**src/rtl/wb_cmd_master_if.sv**
```systemverilog
// ---------------------------------------------------------------------------
// wb_cmd_master_if
//   Bundles the local command/response port and the Wishbone B4 pipelined
//   master signals of wb_cmd_master.
//
//   Command side : cmd_valid_i / cmd_ready_o handshake carrying we, adr, dat
//                  and sel.
//   Response side: rsp_valid_o one-cycle strobe with rsp_dat_o, rsp_err_o and
//                  rsp_timeout_o.
//   Wishbone side: cyc/stb/we/adr/sel/dat out; ack/err/rty/stall/dat in.
//
//   Modports:
//     master - the view used by wb_cmd_master itself
//     slave  - the mirrored view for the controller and the bus model
// ---------------------------------------------------------------------------
interface wb_cmd_master_if #(
    parameter int ADDR_WIDTH = 32
);
    logic                  cmd_valid_i;
    logic                  cmd_ready_o;
    logic                  cmd_we_i;
    logic [ADDR_WIDTH-1:0] cmd_adr_i;
    logic [31:0]           cmd_dat_i;
    logic [3:0]            cmd_sel_i;

    logic                  rsp_valid_o;
    logic [31:0]           rsp_dat_o;
    logic                  rsp_err_o;
    logic                  rsp_timeout_o;

    logic                  wb_cyc_o;
    logic                  wb_stb_o;
    logic                  wb_we_o;
    logic [ADDR_WIDTH-1:0] wb_adr_o;
    logic [3:0]            wb_sel_o;
    logic [31:0]           wb_dat_o;
    logic                  wb_ack_i;
    logic                  wb_err_i;
    logic                  wb_rty_i;
    logic                  wb_stall_i;
    logic [31:0]           wb_dat_i;

    modport master (
        input  cmd_valid_i, cmd_we_i, cmd_adr_i, cmd_dat_i, cmd_sel_i,
        output cmd_ready_o,
        output rsp_valid_o, rsp_dat_o, rsp_err_o, rsp_timeout_o,
        output wb_cyc_o, wb_stb_o, wb_we_o, wb_adr_o, wb_sel_o, wb_dat_o,
        input  wb_ack_i, wb_err_i, wb_rty_i, wb_stall_i, wb_dat_i
    );

    modport slave (
        output cmd_valid_i, cmd_we_i, cmd_adr_i, cmd_dat_i, cmd_sel_i,
        input  cmd_ready_o,
        input  rsp_valid_o, rsp_dat_o, rsp_err_o, rsp_timeout_o,
        input  wb_cyc_o, wb_stb_o, wb_we_o, wb_adr_o, wb_sel_o, wb_dat_o,
        output wb_ack_i, wb_err_i, wb_rty_i, wb_stall_i, wb_dat_i
    );
endinterface

```
**src/rtl/wb_cmd_master.sv**
```systemverilog
// ---------------------------------------------------------------------------
// wb_cmd_master
//   Single-outstanding Wishbone B4 pipelined initiator. One accepted command
//   becomes one bus transfer (with bounded re-issue on rty) and produces a
//   one-cycle response strobe.
//
//   Ports:
//     clk_i  - clock, all logic on the rising edge
//     rst_i  - synchronous active-high reset
//     bus    - wb_cmd_master_if.master: command port, response port and
//              Wishbone master signals
//
//   Parameters:
//     ADDR_WIDTH - address width of command and bus
//     RETRY_MAX  - re-issues allowed after rty before reporting an error
//     TIMEOUT    - cycles with cyc high before the transfer is aborted
//
//   Optional feature, macro WB_CMD_MASTER_TIMEOUT_EN:
//     defined   - 16-bit watchdog aborts a transfer after TIMEOUT cycles with
//                 cyc high and reports rsp_err_o=1, rsp_timeout_o=1
//     undefined - no watchdog; the block waits indefinitely, rsp_timeout_o=0
// ---------------------------------------------------------------------------
module wb_cmd_master #(
    parameter int ADDR_WIDTH = 32,
    parameter int RETRY_MAX  = 3,
    parameter int TIMEOUT    = 255
) (
    input  logic            clk_i,
    input  logic            rst_i,
    wb_cmd_master_if.master bus
);

    typedef enum logic [1:0] {
        IDLE = 2'd0,
        REQ  = 2'd1,
        WAIT = 2'd2,
        RESP = 2'd3
    } state_t;

    state_t                state;
    state_t                state_nxt;

    logic                  we_q;
    logic [ADDR_WIDTH-1:0] adr_q;
    logic [31:0]           dat_q;
    logic [3:0]            sel_q;

    logic [3:0]            retry_cnt;
    logic [3:0]            retry_cnt_nxt;

    logic [31:0]           rsp_dat_q;
    logic [31:0]           rsp_dat_nxt;
    logic                  rsp_err_q;
    logic                  rsp_err_nxt;
    logic                  rsp_to_q;
    logic                  rsp_to_nxt;

    logic                  accept;
    logic                  term_sample;
    logic                  timeout_hit;

    assign accept = (state == IDLE) && bus.cmd_valid_i;

`ifdef WB_CMD_MASTER_TIMEOUT_EN
    localparam logic [15:0] TIMEOUT_LAST = 16'(TIMEOUT - 1);

    logic [15:0] to_cnt;

    // Counts every cycle with cyc high; retries do not restart it.
    always_ff @(posedge clk_i) begin
        if (rst_i) begin
            to_cnt <= '0;
        end else if (accept) begin
            to_cnt <= '0;
        end else if ((state == REQ) || (state == WAIT)) begin
            to_cnt <= to_cnt + 16'd1;
        end
    end

    // ">=" rather than "==": if a rty wins the limit cycle, the very next
    // cycle without a termination still aborts.
    assign timeout_hit = ((state == REQ) || (state == WAIT)) &&
                         (to_cnt >= TIMEOUT_LAST);
`else
    logic unused_timeout;
    assign unused_timeout = ^16'(TIMEOUT);
    assign timeout_hit    = 1'b0;
`endif

    // State, command copy and response registers
    always_ff @(posedge clk_i) begin
        if (rst_i) begin
            state     <= IDLE;
            retry_cnt <= '0;
            we_q      <= 1'b0;
            adr_q     <= '0;
            dat_q     <= '0;
            sel_q     <= '0;
            rsp_dat_q <= '0;
            rsp_err_q <= 1'b0;
            rsp_to_q  <= 1'b0;
        end else begin
            state     <= state_nxt;
            retry_cnt <= retry_cnt_nxt;
            rsp_dat_q <= rsp_dat_nxt;
            rsp_err_q <= rsp_err_nxt;
            rsp_to_q  <= rsp_to_nxt;
            if (accept) begin
                we_q  <= bus.cmd_we_i;
                adr_q <= bus.cmd_adr_i;
                dat_q <= bus.cmd_dat_i;
                sel_q <= bus.cmd_sel_i;
            end
        end
    end

    // Next state and response capture
    always_comb begin
        state_nxt     = state;
        retry_cnt_nxt = retry_cnt;
        rsp_dat_nxt   = rsp_dat_q;
        rsp_err_nxt   = rsp_err_q;
        rsp_to_nxt    = rsp_to_q;
        // Terminations count in WAIT, or in REQ once the slave takes the stb.
        term_sample   = (state == WAIT) || ((state == REQ) && !bus.wb_stall_i);

        case (state)
            IDLE: begin
                if (bus.cmd_valid_i) begin
                    state_nxt = REQ;
                end
            end

            REQ, WAIT: begin
                if (term_sample && bus.wb_err_i) begin
                    state_nxt   = RESP;
                    rsp_err_nxt = 1'b1;
                    rsp_dat_nxt = '0;
                    rsp_to_nxt  = 1'b0;
                end else if (term_sample && bus.wb_ack_i) begin
                    state_nxt   = RESP;
                    rsp_err_nxt = 1'b0;
                    rsp_dat_nxt = we_q ? 32'd0 : bus.wb_dat_i;
                    rsp_to_nxt  = 1'b0;
                end else if (term_sample && bus.wb_rty_i) begin
                    if (retry_cnt < 4'(RETRY_MAX)) begin
                        retry_cnt_nxt = retry_cnt + 4'd1;
                        state_nxt     = REQ;
                    end else begin
                        state_nxt   = RESP;
                        rsp_err_nxt = 1'b1;
                        rsp_dat_nxt = '0;
                        rsp_to_nxt  = 1'b0;
                    end
                end else if (timeout_hit) begin
                    state_nxt   = RESP;
                    rsp_err_nxt = 1'b1;
                    rsp_dat_nxt = '0;
                    rsp_to_nxt  = 1'b1;
                end else if ((state == REQ) && !bus.wb_stall_i) begin
                    state_nxt = WAIT;
                end
            end

            RESP: begin
                state_nxt     = IDLE;
                retry_cnt_nxt = '0;
            end

            default: begin
                state_nxt = IDLE;
            end
        endcase
    end

    // Outputs decoded from state; bus fields come straight from the copy
    assign bus.cmd_ready_o   = (state == IDLE);
    assign bus.rsp_valid_o   = (state == RESP);
    assign bus.rsp_dat_o     = rsp_dat_q;
    assign bus.rsp_err_o     = rsp_err_q;
    assign bus.rsp_timeout_o = rsp_to_q;
    assign bus.wb_cyc_o      = (state == REQ) || (state == WAIT);
    assign bus.wb_stb_o      = (state == REQ);
    assign bus.wb_we_o       = we_q;
    assign bus.wb_adr_o      = adr_q;
    assign bus.wb_sel_o      = sel_q;
    assign bus.wb_dat_o      = dat_q;

endmodule
```
**src/flat_wrapper.sv**
```systemverilog
// flat-port wrapper written by rule: the top's interface ports become plain ports
module wb_cmd_master_flat 
#(
    parameter int ADDR_WIDTH = 32,
    parameter int RETRY_MAX  = 3,
    parameter int TIMEOUT    = 255
)
  (clk_i, rst_i, bus_cmd_valid_i, bus_cmd_we_i, bus_cmd_adr_i, bus_cmd_dat_i, bus_cmd_sel_i, bus_cmd_ready_o, bus_rsp_valid_o, bus_rsp_dat_o, bus_rsp_err_o, bus_rsp_timeout_o, bus_wb_cyc_o, bus_wb_stb_o, bus_wb_we_o, bus_wb_adr_o, bus_wb_sel_o, bus_wb_dat_o, bus_wb_ack_i, bus_wb_err_i, bus_wb_rty_i, bus_wb_stall_i, bus_wb_dat_i);
  wb_cmd_master_if #(.ADDR_WIDTH(ADDR_WIDTH)) bus_i ();
  input  logic clk_i;
  input  logic rst_i;
  input wire logic [$bits(bus_i.cmd_valid_i)-1:0] bus_cmd_valid_i;
  input wire logic [$bits(bus_i.cmd_we_i)-1:0] bus_cmd_we_i;
  input wire logic [$bits(bus_i.cmd_adr_i)-1:0] bus_cmd_adr_i;
  input wire logic [$bits(bus_i.cmd_dat_i)-1:0] bus_cmd_dat_i;
  input wire logic [$bits(bus_i.cmd_sel_i)-1:0] bus_cmd_sel_i;
  output wire logic [$bits(bus_i.cmd_ready_o)-1:0] bus_cmd_ready_o;
  output wire logic [$bits(bus_i.rsp_valid_o)-1:0] bus_rsp_valid_o;
  output wire logic [$bits(bus_i.rsp_dat_o)-1:0] bus_rsp_dat_o;
  output wire logic [$bits(bus_i.rsp_err_o)-1:0] bus_rsp_err_o;
  output wire logic [$bits(bus_i.rsp_timeout_o)-1:0] bus_rsp_timeout_o;
  output wire logic [$bits(bus_i.wb_cyc_o)-1:0] bus_wb_cyc_o;
  output wire logic [$bits(bus_i.wb_stb_o)-1:0] bus_wb_stb_o;
  output wire logic [$bits(bus_i.wb_we_o)-1:0] bus_wb_we_o;
  output wire logic [$bits(bus_i.wb_adr_o)-1:0] bus_wb_adr_o;
  output wire logic [$bits(bus_i.wb_sel_o)-1:0] bus_wb_sel_o;
  output wire logic [$bits(bus_i.wb_dat_o)-1:0] bus_wb_dat_o;
  input wire logic [$bits(bus_i.wb_ack_i)-1:0] bus_wb_ack_i;
  input wire logic [$bits(bus_i.wb_err_i)-1:0] bus_wb_err_i;
  input wire logic [$bits(bus_i.wb_rty_i)-1:0] bus_wb_rty_i;
  input wire logic [$bits(bus_i.wb_stall_i)-1:0] bus_wb_stall_i;
  input wire logic [$bits(bus_i.wb_dat_i)-1:0] bus_wb_dat_i;
  assign bus_i.cmd_valid_i = bus_cmd_valid_i;
  assign bus_i.cmd_we_i = bus_cmd_we_i;
  assign bus_i.cmd_adr_i = bus_cmd_adr_i;
  assign bus_i.cmd_dat_i = bus_cmd_dat_i;
  assign bus_i.cmd_sel_i = bus_cmd_sel_i;
  assign bus_cmd_ready_o = bus_i.cmd_ready_o;
  assign bus_rsp_valid_o = bus_i.rsp_valid_o;
  assign bus_rsp_dat_o = bus_i.rsp_dat_o;
  assign bus_rsp_err_o = bus_i.rsp_err_o;
  assign bus_rsp_timeout_o = bus_i.rsp_timeout_o;
  assign bus_wb_cyc_o = bus_i.wb_cyc_o;
  assign bus_wb_stb_o = bus_i.wb_stb_o;
  assign bus_wb_we_o = bus_i.wb_we_o;
  assign bus_wb_adr_o = bus_i.wb_adr_o;
  assign bus_wb_sel_o = bus_i.wb_sel_o;
  assign bus_wb_dat_o = bus_i.wb_dat_o;
  assign bus_i.wb_ack_i = bus_wb_ack_i;
  assign bus_i.wb_err_i = bus_wb_err_i;
  assign bus_i.wb_rty_i = bus_wb_rty_i;
  assign bus_i.wb_stall_i = bus_wb_stall_i;
  assign bus_i.wb_dat_i = bus_wb_dat_i;
  wb_cmd_master #(.ADDR_WIDTH(ADDR_WIDTH), .RETRY_MAX(RETRY_MAX), .TIMEOUT(TIMEOUT)) u_core (.clk_i(clk_i), .rst_i(rst_i), .bus(bus_i));
endmodule
```
**config.mk**
```make
export PLATFORM = ihp-sg13g2
export DESIGN_NAME = wb_cmd_master_flat
export DESIGN_NICKNAME = d
export VERILOG_FILES = /design/src/rtl/wb_cmd_master_if.sv /design/src/rtl/wb_cmd_master.sv /design/src/flat_wrapper.sv
export SDC_FILE = /design/constraint.sdc
export NUM_CORES = 1
export LEC_CHECK = 0
export ABC_AREA = 1
export ABC_CLOCK_PERIOD_IN_PS = 1200
export BUFFER_PORTS_ARGS = -buffer_cell sg13g2_buf_4
export CAP_MARGIN = 20
export CORE_MARGIN = 25
export CORE_UTILIZATION = 45
export DETAILED_ROUTE_END_ITERATION = 10
export GPL_ROUTABILITY_DRIVEN = 0
export PLACE_DENSITY = 0.76
export REMOVE_ABC_BUFFERS = 1
export SYNTH_ARGS = -nofsm -noshare
export SYNTH_HDL_FRONTEND = slang
export SYNTH_SLANG_ARGS = --single-unit
```
**constraint.sdc**
```tcl
create_clock -name clk_i -period 1.2 [get_ports clk_i]
set_clock_uncertainty 0.2 [all_clocks]
set_input_delay 0.24 -clock clk_i [delete_from_list [all_inputs] [get_ports clk_i]]
set_output_delay 0.24 -clock clk_i [all_outputs]
set_load 0.01 [all_outputs]
```
Word-level counts from Yosys, hierarchy flattened
Cells that the tools add are included.

Output and inout port bits: 107. Bits of input ports: 108. Register bits after elaboration: 109.

Reduce and logical (&&, ||, !) cells: 15. Multiplexer cells: 25. Order comparisons: 1. Add/sub/neg operators: 1. Eq/ne operators: 10.

Operators by type and width (count): $mux W32 (5); $mux W4 (4); $mux W2 (6); $mux W1 (8); $pmux W4 S2 (1); $ne A2 B2 Y1 const B (3); $pmux W2 S3 (1); $logic_and A1 B1 Y1 (5); $ne A5 B1 Y1 const B (1); $reduce_and A5 Y1 (1); $add A4 B1 Y4 const B (1); $eq A2 B2 Y1 const B (2); $lt A4 B2 Y1 const B (1); $ne A2 B1 Y1 const B (2); $ne A3 B1 Y1 const B (1); $reduce_and A3 Y1 (1); $reduce_bool A3 Y1 (1); $eq A2 B1 Y1 const B (1); $logic_not A2 Y1 (1); $logic_or A1 B1 Y1 (2); $reduce_and A2 Y1 (1); $reduce_bool A2 Y1 (1); $reduce_or A2 Y1 (1); $logic_not A1 Y1 (1).

Longest topological paths before layout
Gate-level depths: netlist of the first run.

Depth in word-level cells: 8. Gate-level depth with buffers: 9.

Worst setup path before layout of the first run
OpenSTA, ideal clock, no wires.

Kind: input-to-reg. From: input bus_wb_stall_i. To: register u_core.rsp_dat_q[0], in the netlist u_core.bus.rsp_dat_o[0]. Cell stages on the path: 9. Data required time: 0.868 ns. Setup slack: 0.028 ns. Data arrival time: 0.839 ns. Path through: inv_1 -> nand3_1 -> nand2_2 -> o21ai_1 -> inv_2 -> nand2_2 -> buf_8 -> nand2_2 -> a21oi_2.

Word-level cells in the longest chain between the ends: 6. Elaborated cells on any way between the ends: 11. Those cells by class: eq/ne (1); mux (2); reduce/logical (8).

Ends and longest elaborated chain: from (decl) (line flat_wrapper.sv:31) `input wire logic [$bits(bus_i.wb_stall_i)-1:0] bus_wb_stall_i;`; $logic_not A1 Y1 (*) (line wb_cmd_master.sv:125) `term_sample = (state == WAIT) || ((state == REQ) && !bus.wb_stall_i);`; $logic_and A1 B1 Y1 (*) (line wb_cmd_master.sv:125); $logic_or A1 B1 Y1 (*) (line wb_cmd_master.sv:125); $logic_and A1 B1 Y1 (on tied branches) (line wb_cmd_master.sv:140, wb_cmd_master.sv:135, wb_cmd_master.sv:145); $ne A3 B1 Y1 (no source line), or another cell as far along; $reduce_and A3 Y1 (no source line) or $mux W32 (tied branches); to (signal assigned) (line wb_cmd_master.sv:105) `rsp_dat_q <= rsp_dat_nxt;`; to (decl) (line wb_cmd_master.sv:51) `logic [31:0] rsp_dat_q;`.

Every way passes the cells marked *; elsewhere a longest branch is shown, timed or not. A chain may end at the register's enable or synchronous reset.

Worst setup path in the final report of the first run
From: register u_core.state[0]. To: register u_core.adr_q[30], in the netlist u_core.bus.wb_adr_o[30].

Word-level cells in the longest chain between the ends: 2.

Ends and longest elaborated chain: from (decl) (line wb_cmd_master.sv:40) `state_t state;`; from (signal assigned) (line wb_cmd_master.sv:103) `state <= state_nxt;`; $logic_not A2 Y1 (line wb_cmd_master.sv:62) `assign accept = (state == IDLE) && bus.cmd_valid_i;`; $logic_and A1 B1 Y1 (line wb_cmd_master.sv:62); to (signal assigned) (line wb_cmd_master.sv:110) `adr_q <= bus.cmd_adr_i;`; to (decl) (line wb_cmd_master.sv:44) `logic [ADDR_WIDTH-1:0] adr_q;`.

Every way passes these cells.

==> impl_metrics.toml, run 1 <==
[power]
power_density_nw_per_um2 = 816.9
max-vdd-ir-drop_uv = 23750
finalPower_mw = 13.15
power_leakage_nw = 378.9

[clocking]
tritoncts = "done"
cts_made_buffers = 17
path_clk_slew_ns = 0.03
cts_sinks = 108
clockBufferDepth = 2
clk_latency_ns = 0.29
htreeDepth = 4
root_buffer = "buf_8"

[detailed_routing]
ant_nets = 0
vias = 5282
drt-total-wl_mm = 29.27
wl_per_cell_um = 29.00
drt_iter0_markers = 279
dr.pass1.iters = 4
remaining_drc_errors = 0
vias_per_cell = 5.235

[finish]
regArea_sq_um = 5294
finalInstanceArea_sq_um = 16100
area_growth_syn_to_layout_pct = 81.83
nets = 1115
nFillCells = 568
finalNonFillerCells = 1009
final_common_cell = "buf_4"
final_util_pct = 84.72
antennaDiodeCount = 0
multi_input_area_sq_um = 2762
layout-drive-gt1-share_pct = 35.98
final_cell_mix = "224 x buf_4, 108 x tiehi, 106 x dfrbpq_1, 102 x dlygate4sd3_1, 82 x inv_1"

[die]
fp.dieW_um = 190.3
row_count = 36
die_y_um = 190.3
boundaryPins = 215
tapCellCount = 0
core_region_area_sq_um = 19010
initial_core_util_pct = 46.59
die-area_sq_um = 36210

[worst_setup_path]
arrival_ns = 1.26
critical_path_class = "reg2reg"
worst_path_largest_cell_delay_ns = 0.19
critPathSlowestCell = "dfrbpq_2"
crit_required_ns = 1.17
crit_path_cell_trace = "buf_2, nor2_2, nand2_2, buf_8, buf_8, buf_2, o21ai_1, a21oi_1"
worst_setup_path_start_kind = "register"
reg2reg_slack_ns = -0.09
worstSetupEndpointType = "register"
crit_path_max_fanout = 8

[min_path]
hold_path_class = "in2reg"

[global_routing]
use_metal3_pct = 16.21
use_metal2_pct = 28.40
grt_max_degree = 17
grt_pass1_wl_mm = 43.28
grt_overflow = 0
antenna_found_initial = 0
grt.busiest_layer = "Metal2"
grt.total_usage_pct = 10.85
use_metal4_pct = 0.1595
first_global_vias = 5565

[synthesis]
ys_warn_count = 1
synth_cell_types = 22
netlist_instances = 506
syn_avg_cell_area_sq_um = 17.50
yosys_register_bits = 108
syn_area_sq_um = 8856
synth-seq-area-share_pct = 59.74

[sta]
max_slew_margin_pct = 89.88
setup_tns_ns = -2.570
drv_slew = 0
layout_setup_ws_ns = -0.08867
rsz0062_at_grt = "true"
fmax_mhz = 776.0
finalCritPeriodShare_pct = 107.4
setup_viol = 56
tightest_slew_ns = 0.2538
finalHoldViolations = 0
period_minus_slack_ns = 1.289
drv_fanout = 1
timing.hold.ws_ns = 0.02485

[placement]
pre_cts_ws_ns = -0.1642
dp_cells = 874
post-dp-hpwl_mm = 19.64
portBuffers = 213
placed_area_sq_um = 13230

[flow_run]
max-cap-violations = 0

[outcome]
status = "finished with violations"
violations = "fanout limit, setup timing"
-- path summary, 6_finish.rpt --
| kind | startpoint | to | cells after the start |
|---|---|---|---|
| worst max-delay path | u_core.state[0] | u_core.bus.wb_adr_o[30] | 8 |
| worst min register to register | u_core.retry_cnt[3] | u_core.retry_cnt[3] | 2 |
| worst max register to register | u_core.state[0] | u_core.bus.wb_adr_o[30] | 8 |
| worst min-delay path | bus_cmd_valid_i | u_core.bus.wb_adr_o[15] | 4 |
-- area by class of cell --
cell class / count / area share (%)
sequential: 108 / 32.88
timing repair buffer: 411 / 37.36
clock buffer: 17 / 4.654
inverter: 83 / 2.907
multi-input combinational: 277 / 17.15
clock inverter: 4 / 0.1352
tie: 109 / 4.913
-- cell usage after synthesis (all sizes together) --
cell,count,area (sq um)
nand3,36,326.6
a21oi,104,1107
inv,83,464.5
tiehi,1,7.258
nand3b,1,12.70
buf,36,379.2
nand2b,1,9.072
o21ai,70,635.0
nor2b,4,36.29
nand2,49,475.4
nor3,6,54.43
nor2,5,39.92
dfrbpq,108,5291
tielo,1,7.258
nand4,1,10.89
-- cells by family after synthesis --
kind of cell / share of synthesized area [%]
AO/OA/AOI/OAI: 19.67
buffers and inverters: 9.527
flip-flops: 59.74
other: 0.1639
AND/OR/NAND/NOR: 10.90
-- per-layer routing --
metal	vias to the layer above	wire length (um)	share of wire, %
Metal5	-	0	0
Metal1	2639	-	-
Metal2	2472	15780	54
Metal4	0	1114	3.8
Metal3	171	12370	42
-- sequential cells by signal, indices dropped and copies added, names as in the netlist --
| name | count |
|---|---|
| u_core.retry_cnt | 4 |
| u_core.bus.wb_adr_o | 32 |
| u_core.bus.wb_dat_o | 32 |
| u_core.bus.rsp_dat_o | 32 |
| u_core.state | 2 |
| u_core.bus.rsp_err_o | 1 |
| u_core.bus.wb_sel_o | 4 |
| u_core.bus.wb_we_o | 1 |
-- power breakdown --
group	switching [mW]	internal (mW)
clock network	1.03	2.00
registers	0.296	5.84
logic	1.84	2.14
total	3.17	9.98
-- critical path, delay by kind of cell, from the launching register on --
family,cells,cell delay [ns]
flip-flops,1,0.19
buffers and inverters,4,0.39
AND/OR/NAND/NOR,2,0.14
AO/OA/AOI/OAI,2,0.24
-- timing repair --
action,in CTS,in global routing
endpoints found under the setup margin,91,104
hold endpoints to repair,101,0
setup buffers,13,4
hold buffers,102,0
resized for setup,30,19
pin swaps,5,8
No activity file was read; power rests on OpenSTA's default activity.
==> run 2: changes to the inputs <==
--- a/config.mk
+++ b/config.mk
@@ -13,7 +13,7 @@
 export CORE_UTILIZATION = 45
 export DETAILED_ROUTE_END_ITERATION = 10
 export GPL_ROUTABILITY_DRIVEN = 0
-export PLACE_DENSITY = 0.76
+export PLACE_DENSITY = 0.77
 export REMOVE_ABC_BUFFERS = 1
 export SYNTH_ARGS = -nofsm -noshare
 export SYNTH_HDL_FRONTEND = slang
==> impl_metrics.toml, run 2 (synthesis gave the netlist of run 1 again) <==
[detailed_routing]
vias_per_cell = 5.399
vias = 5475
dr.pass1.iters = 5
wirelength_metal2_mm = 16.29
wl_per_cell_um = 29.99
drt_iter0_markers = 448
remaining_drc_errors = 0
ant_nets = 0
wl_metal4_mm = 1.153
metal3RoutedLength_mm = 12.97
drt-total-wl_mm = 30.41

[worst_setup_path]
path_common_cell = "nand2_2"
worst_setup_path_start_kind = "register"
arrival_ns = 1.35
worstSetupEndpointType = "register"
crit_required_ns = 1.17
critPathBufInv = 5
critical_path_class = "reg2reg"
crit_path_cell_trace = "buf_2, nand3_1, nand2_2, buf_1, o21ai_1, inv_2, nand2_2, buf_8, buf_2, nand2_2, a21oi_2"
crit_path_max_fanout = 8
critPathSlowestCell = "dfrbpq_2"
worst_path_largest_cell_delay_ns = 0.20
critPathTopFamily = "buffers and inverters"

[sta]
finalHoldViolations = 0
layout_setup_ws_ns = -0.1729
fmax_mhz = 728.4
period_minus_slack_ns = 1.373
drv_slew = 0
finalCritPeriodShare_pct = 114.4
setup_viol = 77
timing.hold.ws_ns = 0.02975
drv_fanout = 1
rsz0062_at_grt = "true"
setup_tns_ns = -6.797
max_slew_margin_pct = 89.70
tightest_slew_ns = 0.2583

[finish]
multi_input_area_sq_um = 2783
nFillCells = 541
layout-drive-gt1-share_pct = 36.49
nets = 1120
final_cell_mix = "218 x buf_4, 108 x tiehi, 106 x dfrbpq_1, 101 x dlygate4sd3_1, 81 x inv_1"
final_common_cell = "buf_4"
regArea_sq_um = 5294
area_growth_syn_to_layout_pct = 82.81
antennaDiodeCount = 0

[clocking]
cts_sinks = 108
root_buffer = "buf_8"
tritoncts = "done"
path_clk_slew_ns = 0.03
clk_latency_ns = 0.29
cts_made_buffers = 17
clockBufferDepth = 2
htreeDepth = 4

[global_routing]
grt_overflow = 0
grt.total_usage_pct = 11.25
antenna_found_initial = 0
grt_max_degree = 17
grt_pass1_wl_mm = 45.01
first_global_vias = 5697

[die]
die-area_sq_um = 36210
tapCellCount = 0
boundaryPins = 215
initial_core_util_pct = 46.59
row_count = 36
die_y_um = 190.3
fp.dieW_um = 190.3
core_region_area_sq_um = 19010

[flow_run]
max-cap-violations = 0

[outcome]
violations = "fanout limit, setup timing"
status = "finished with violations"

[power]
power_density_nw_per_um2 = 823.3
max-vdd-ir-drop_uv = 15370
power_leakage_nw = 382.5

[placement]
portBuffers = 213
post-dp-hpwl_mm = 19.64

[min_path]
hold_path_class = "in2reg"
## run 2: changes by cell type in the layout (fill, tap and decap cells not counted), moves of 3 or more
cell / before / now
nand2_1: 11 / 8
buf_4: 224 / 218
buf_1: 47 / 51
nand2_2: 38 / 41
buf_8: 22 / 29
## run 2: timing repair
action | in CTS | in global routing
pin swaps | 9 | 15
resized for setup | 43 | 18
hold endpoints to repair | 101 | 0
setup endpoints to repair | 82 | 98
cloned | 0 | 0
hold buffers | 101 | 0
setup buffers | 16 | 8
## run 2: routing by layer
layer	vias to the layer above	share of wire, %	GRT usage (%)
Metal1	2649	-	-
Metal4	0	3.8	0.3681
Metal3	213	43	16.65
Metal5	-	0	0
Metal2	2613	54	29.46
## run 2: layout make-up
type | instances | share of cell area [%]
clock buffer | 17 | 4.628
multi-input combinational | 277 | 17.19
inverter | 83 | 2.903
sequential | 108 | 32.70
clock inverter | 4 | 0.1345
timing repair buffer | 416 | 37.55
tie | 109 | 4.886
## run 2: per-stage QoR
| stage | util (%) | std cells | worst slack (ns) | cell area [sq um] | power (mW) |
|---|---|---|---|---|---|
| 4_1_cts | 84.57 | 1012 | -0.1092 | 16080 | 13.03 |
| 6_report | 85.18 | 1014 | -0.1729 | 16190 | 13.33 |
| 5_1_grt | 85.18 | 1014 | -0.2924 | 16190 | 13.83 |
| 3_5_place_dp | 69.64 | 874 | -0.1735 | 13240 | 9.316 |
| 2_1_floorplan | - | 577 | -1.739 | 9253 | 7.075 |
| 3_3_place_gp | 69.64 | 874 | -0.1285 | 13240 | 9.209 |
## run 2: worst paths after layout
check        cells past startpoint                       end  slack (ns)                start
min reg2reg                      2       u_core.retry_cnt[3]        0.09  u_core.retry_cnt[3]
max reg2reg                     11   u_core.bus.rsp_dat_o[6]       -0.17      u_core.state[0]
max                             11   u_core.bus.rsp_dat_o[6]       -0.17      u_core.state[0]
min                              3  u_core.bus.rsp_dat_o[29]        0.03                rst_i
## run 2: power by group
| part | internal (mW) | switching (mW) |
|---|---|---|
| clock network | 2.00 | 1.04 |
| logic | 2.21 | 1.93 |
| registers | 5.84 | 0.311 |
| total | 10.0 | 3.28 |
## run 2: worst reg2reg max path, delay by kind of cell, from the launching register on
family / cells / stage delay [ns]
AO/OA/AOI/OAI: 2 / 0.14
buffers and inverters: 5 / 0.43
AND/OR/NAND/NOR: 4 / 0.31
flip-flops: 1 / 0.20
==> run 3: changes to the inputs <==
--- a/config.mk
+++ b/config.mk
@@ -9,11 +9,10 @@
 export ABC_CLOCK_PERIOD_IN_PS = 1200
 export BUFFER_PORTS_ARGS = -buffer_cell sg13g2_buf_4
 export CAP_MARGIN = 20
-export CORE_MARGIN = 25
-export CORE_UTILIZATION = 45
+export CORE_UTILIZATION = 30
 export DETAILED_ROUTE_END_ITERATION = 10
 export GPL_ROUTABILITY_DRIVEN = 0
-export PLACE_DENSITY = 0.77
+export PLACE_DENSITY = 0.55
 export REMOVE_ABC_BUFFERS = 1
 export SYNTH_ARGS = -nofsm -noshare
 export SYNTH_HDL_FRONTEND = slang
==> impl_metrics.toml, run 3 (synthesis gave the netlist of run 1 again) <==
[worst_setup_path]
reg2reg_from = "u_core.state[1]"
crit_path_max_fanout = 8
reg2reg_slack_ns = -0.12
worst_setup_path_start_kind = "register"
critical_path_class = "reg2reg"
crit_required_ns = 1.17
arrival_ns = 1.29
r2r-end = "u_core.bus.rsp_dat_o[10]"
rr_worst_depth = 11
worstSetupEndpointType = "register"

[min_path]
min-delay-start = "rst_i"
whs_endpoint = "u_core.bus.wb_dat_o[18]"
hold_path_class = "in2reg"
whs_path_depth = 5

[die]
die_y_um = 206.8
initial_core_util_pct = 30.38
die-area_sq_um = 42770
fp.dieW_um = 206.8
row_count = 45
core_region_area_sq_um = 29150
boundaryPins = 215
tapCellCount = 0

[global_routing]
grt_overflow = 0
grt_max_degree = 17
antenna_found_initial = 0
first_global_vias = 5210
grt.total_usage_pct = 7.491
grt_pass1_wl_mm = 36.13

[sta]
drv_slew = 0
drv_fanout = 1
fmax_mhz = 758.1
period_minus_slack_ns = 1.319
tightest_slew_ns = 0.2545
max_slew_margin_pct = 89.85
finalHoldViolations = 0
finalCritPeriodShare_pct = 109.9
rsz0062_at_grt = "true"
layout_setup_ws_ns = -0.1191
setup_viol = 99

[power]
power_leakage_nw = 968.0
power_density_nw_per_um2 = 806.7
max-vdd-ir-drop_uv = 9922

[flow_run]
max-cap-violations = 0

[clocking]
root_buffer = "buf_8"
cts_made_buffers = 17
clockBufferDepth = 2
cts_sinks = 108
tritoncts = "done"
clk_latency_ns = 0.30
path_clk_slew_ns = 0.03
htreeDepth = 4

[placement]
placed_area_sq_um = 13290
dp_cells = 878
post-dp-hpwl_mm = 18.63
portBuffers = 213

[detailed_routing]
drt-total-wl_mm = 23.99
drt_iter0_markers = 146
vias_per_cell = 4.712
ant_nets = 0
dr.pass1.iters = 4
wl_per_cell_um = 23.55
vias = 4802
remaining_drc_errors = 0

[finish]
final_util_pct = 56.01
nets = 1125
antennaDiodeCount = 0
layout-drive-gt1-share_pct = 36.11
nFillCells = 1532
final_cell_mix = "228 x buf_4, 108 x tiehi, 106 x dfrbpq_1, 102 x dlygate4sd3_1, 82 x inv_1"
finalInstanceArea_sq_um = 16330
area_growth_syn_to_layout_pct = 84.35
finalNonFillerCells = 1019
final_common_cell = "buf_4"

[outcome]
violations = "fanout limit, setup timing"
status = "finished with violations"
run 3: cell types whose count changed in the layout (fill, tap and decap cells not counted), sizes merged:
cell         change
buf              +4
dlygate4sd3      +1
run 3: worst max path at each step:
| stage | start | to | slack (ns) | depth (start not counted) |
|---|---|---|---|---|
| after floorplan | u_core.state[1] | u_core.bus.wb_adr_o[0] | -1.74 | 4 |
| after global placement | u_core.state[1] | u_core.bus.wb_dat_o[10] | -0.17 | 8 |
| after detailed placement | u_core.state[1] | u_core.bus.wb_dat_o[10] | -0.21 | 8 |
| after CTS | u_core.state[0] | bus_wb_cyc_o | -0.12 | 6 |
| after global routing | u_core.state[1] | u_core.bus.rsp_dat_o[14] | -0.21 | 11 |
| final | u_core.state[1] | u_core.bus.rsp_dat_o[10] | -0.12 | 11 |
run 3: worst max-delay path, cell delays in order, from the launching register on:
cell	delay, ns
dfrbpq_2	0.22
inv_4	0.03
nand3_1	0.11
nand2_2	0.08
buf_1	0.08
o21ai_1	0.07
inv_2	0.04
nand2_2	0.05
buf_8	0.10
buf_8	0.10
nand2_2	0.04
a21oi_2	0.05
run 3: power by group:
part	switching, mW	internal [mW]	total (mW)
Combinational	1.70	2.30	4.00
Sequential	0.285	5.84	6.12
Clock	1.05	2.01	3.05
run 3: cell type report:
class,instances,area (sq um),area share (%)
sequential,108,5294,32.43
clock buffer,17,749.3,4.590
timing repair buffer,421,6240,38.22
clock inverter,4,21.77,0.1334
tie,109,791.1,4.846
multi-input combinational,277,2762,16.91
inverter,83,468.1,2.867
run 3: layer usage:
metal	part of all wire, %	track usage, %	wire length (um)
Metal2	52	17.71	12450
Metal3	47	12.71	11330
Metal4	0.91	0	219
Metal5	0	0	0
run 3: stage by stage:
stage	hold slack, ns	setup slack [ns]	setup TNS (ns)	total power, mW
global placement	0.06530	-0.1679	-12.90	9.267
global route	0.07214	-0.2089	-15.20	13.75
floorplan	0.05316	-1.739	-127.45	7.075
CTS	0.04896	-0.1232	-5.783	12.87
finish	0.07878	-0.1191	-5.501	13.17
detailed placement	0.06674	-0.2053	-14.87	9.326
run 3: timing repair:
| item | 4_1_cts | 5_1_grt |
|---|---|---|
| hold buffers | 102 | 0 |
| setup buffers | 12 | 10 |
| endpoints found under the hold margin | 101 | 0 |
| resized for setup | 26 | 29 |
| pin swaps | 7 | 19 |
| setup endpoints to repair | 105 | 111 |
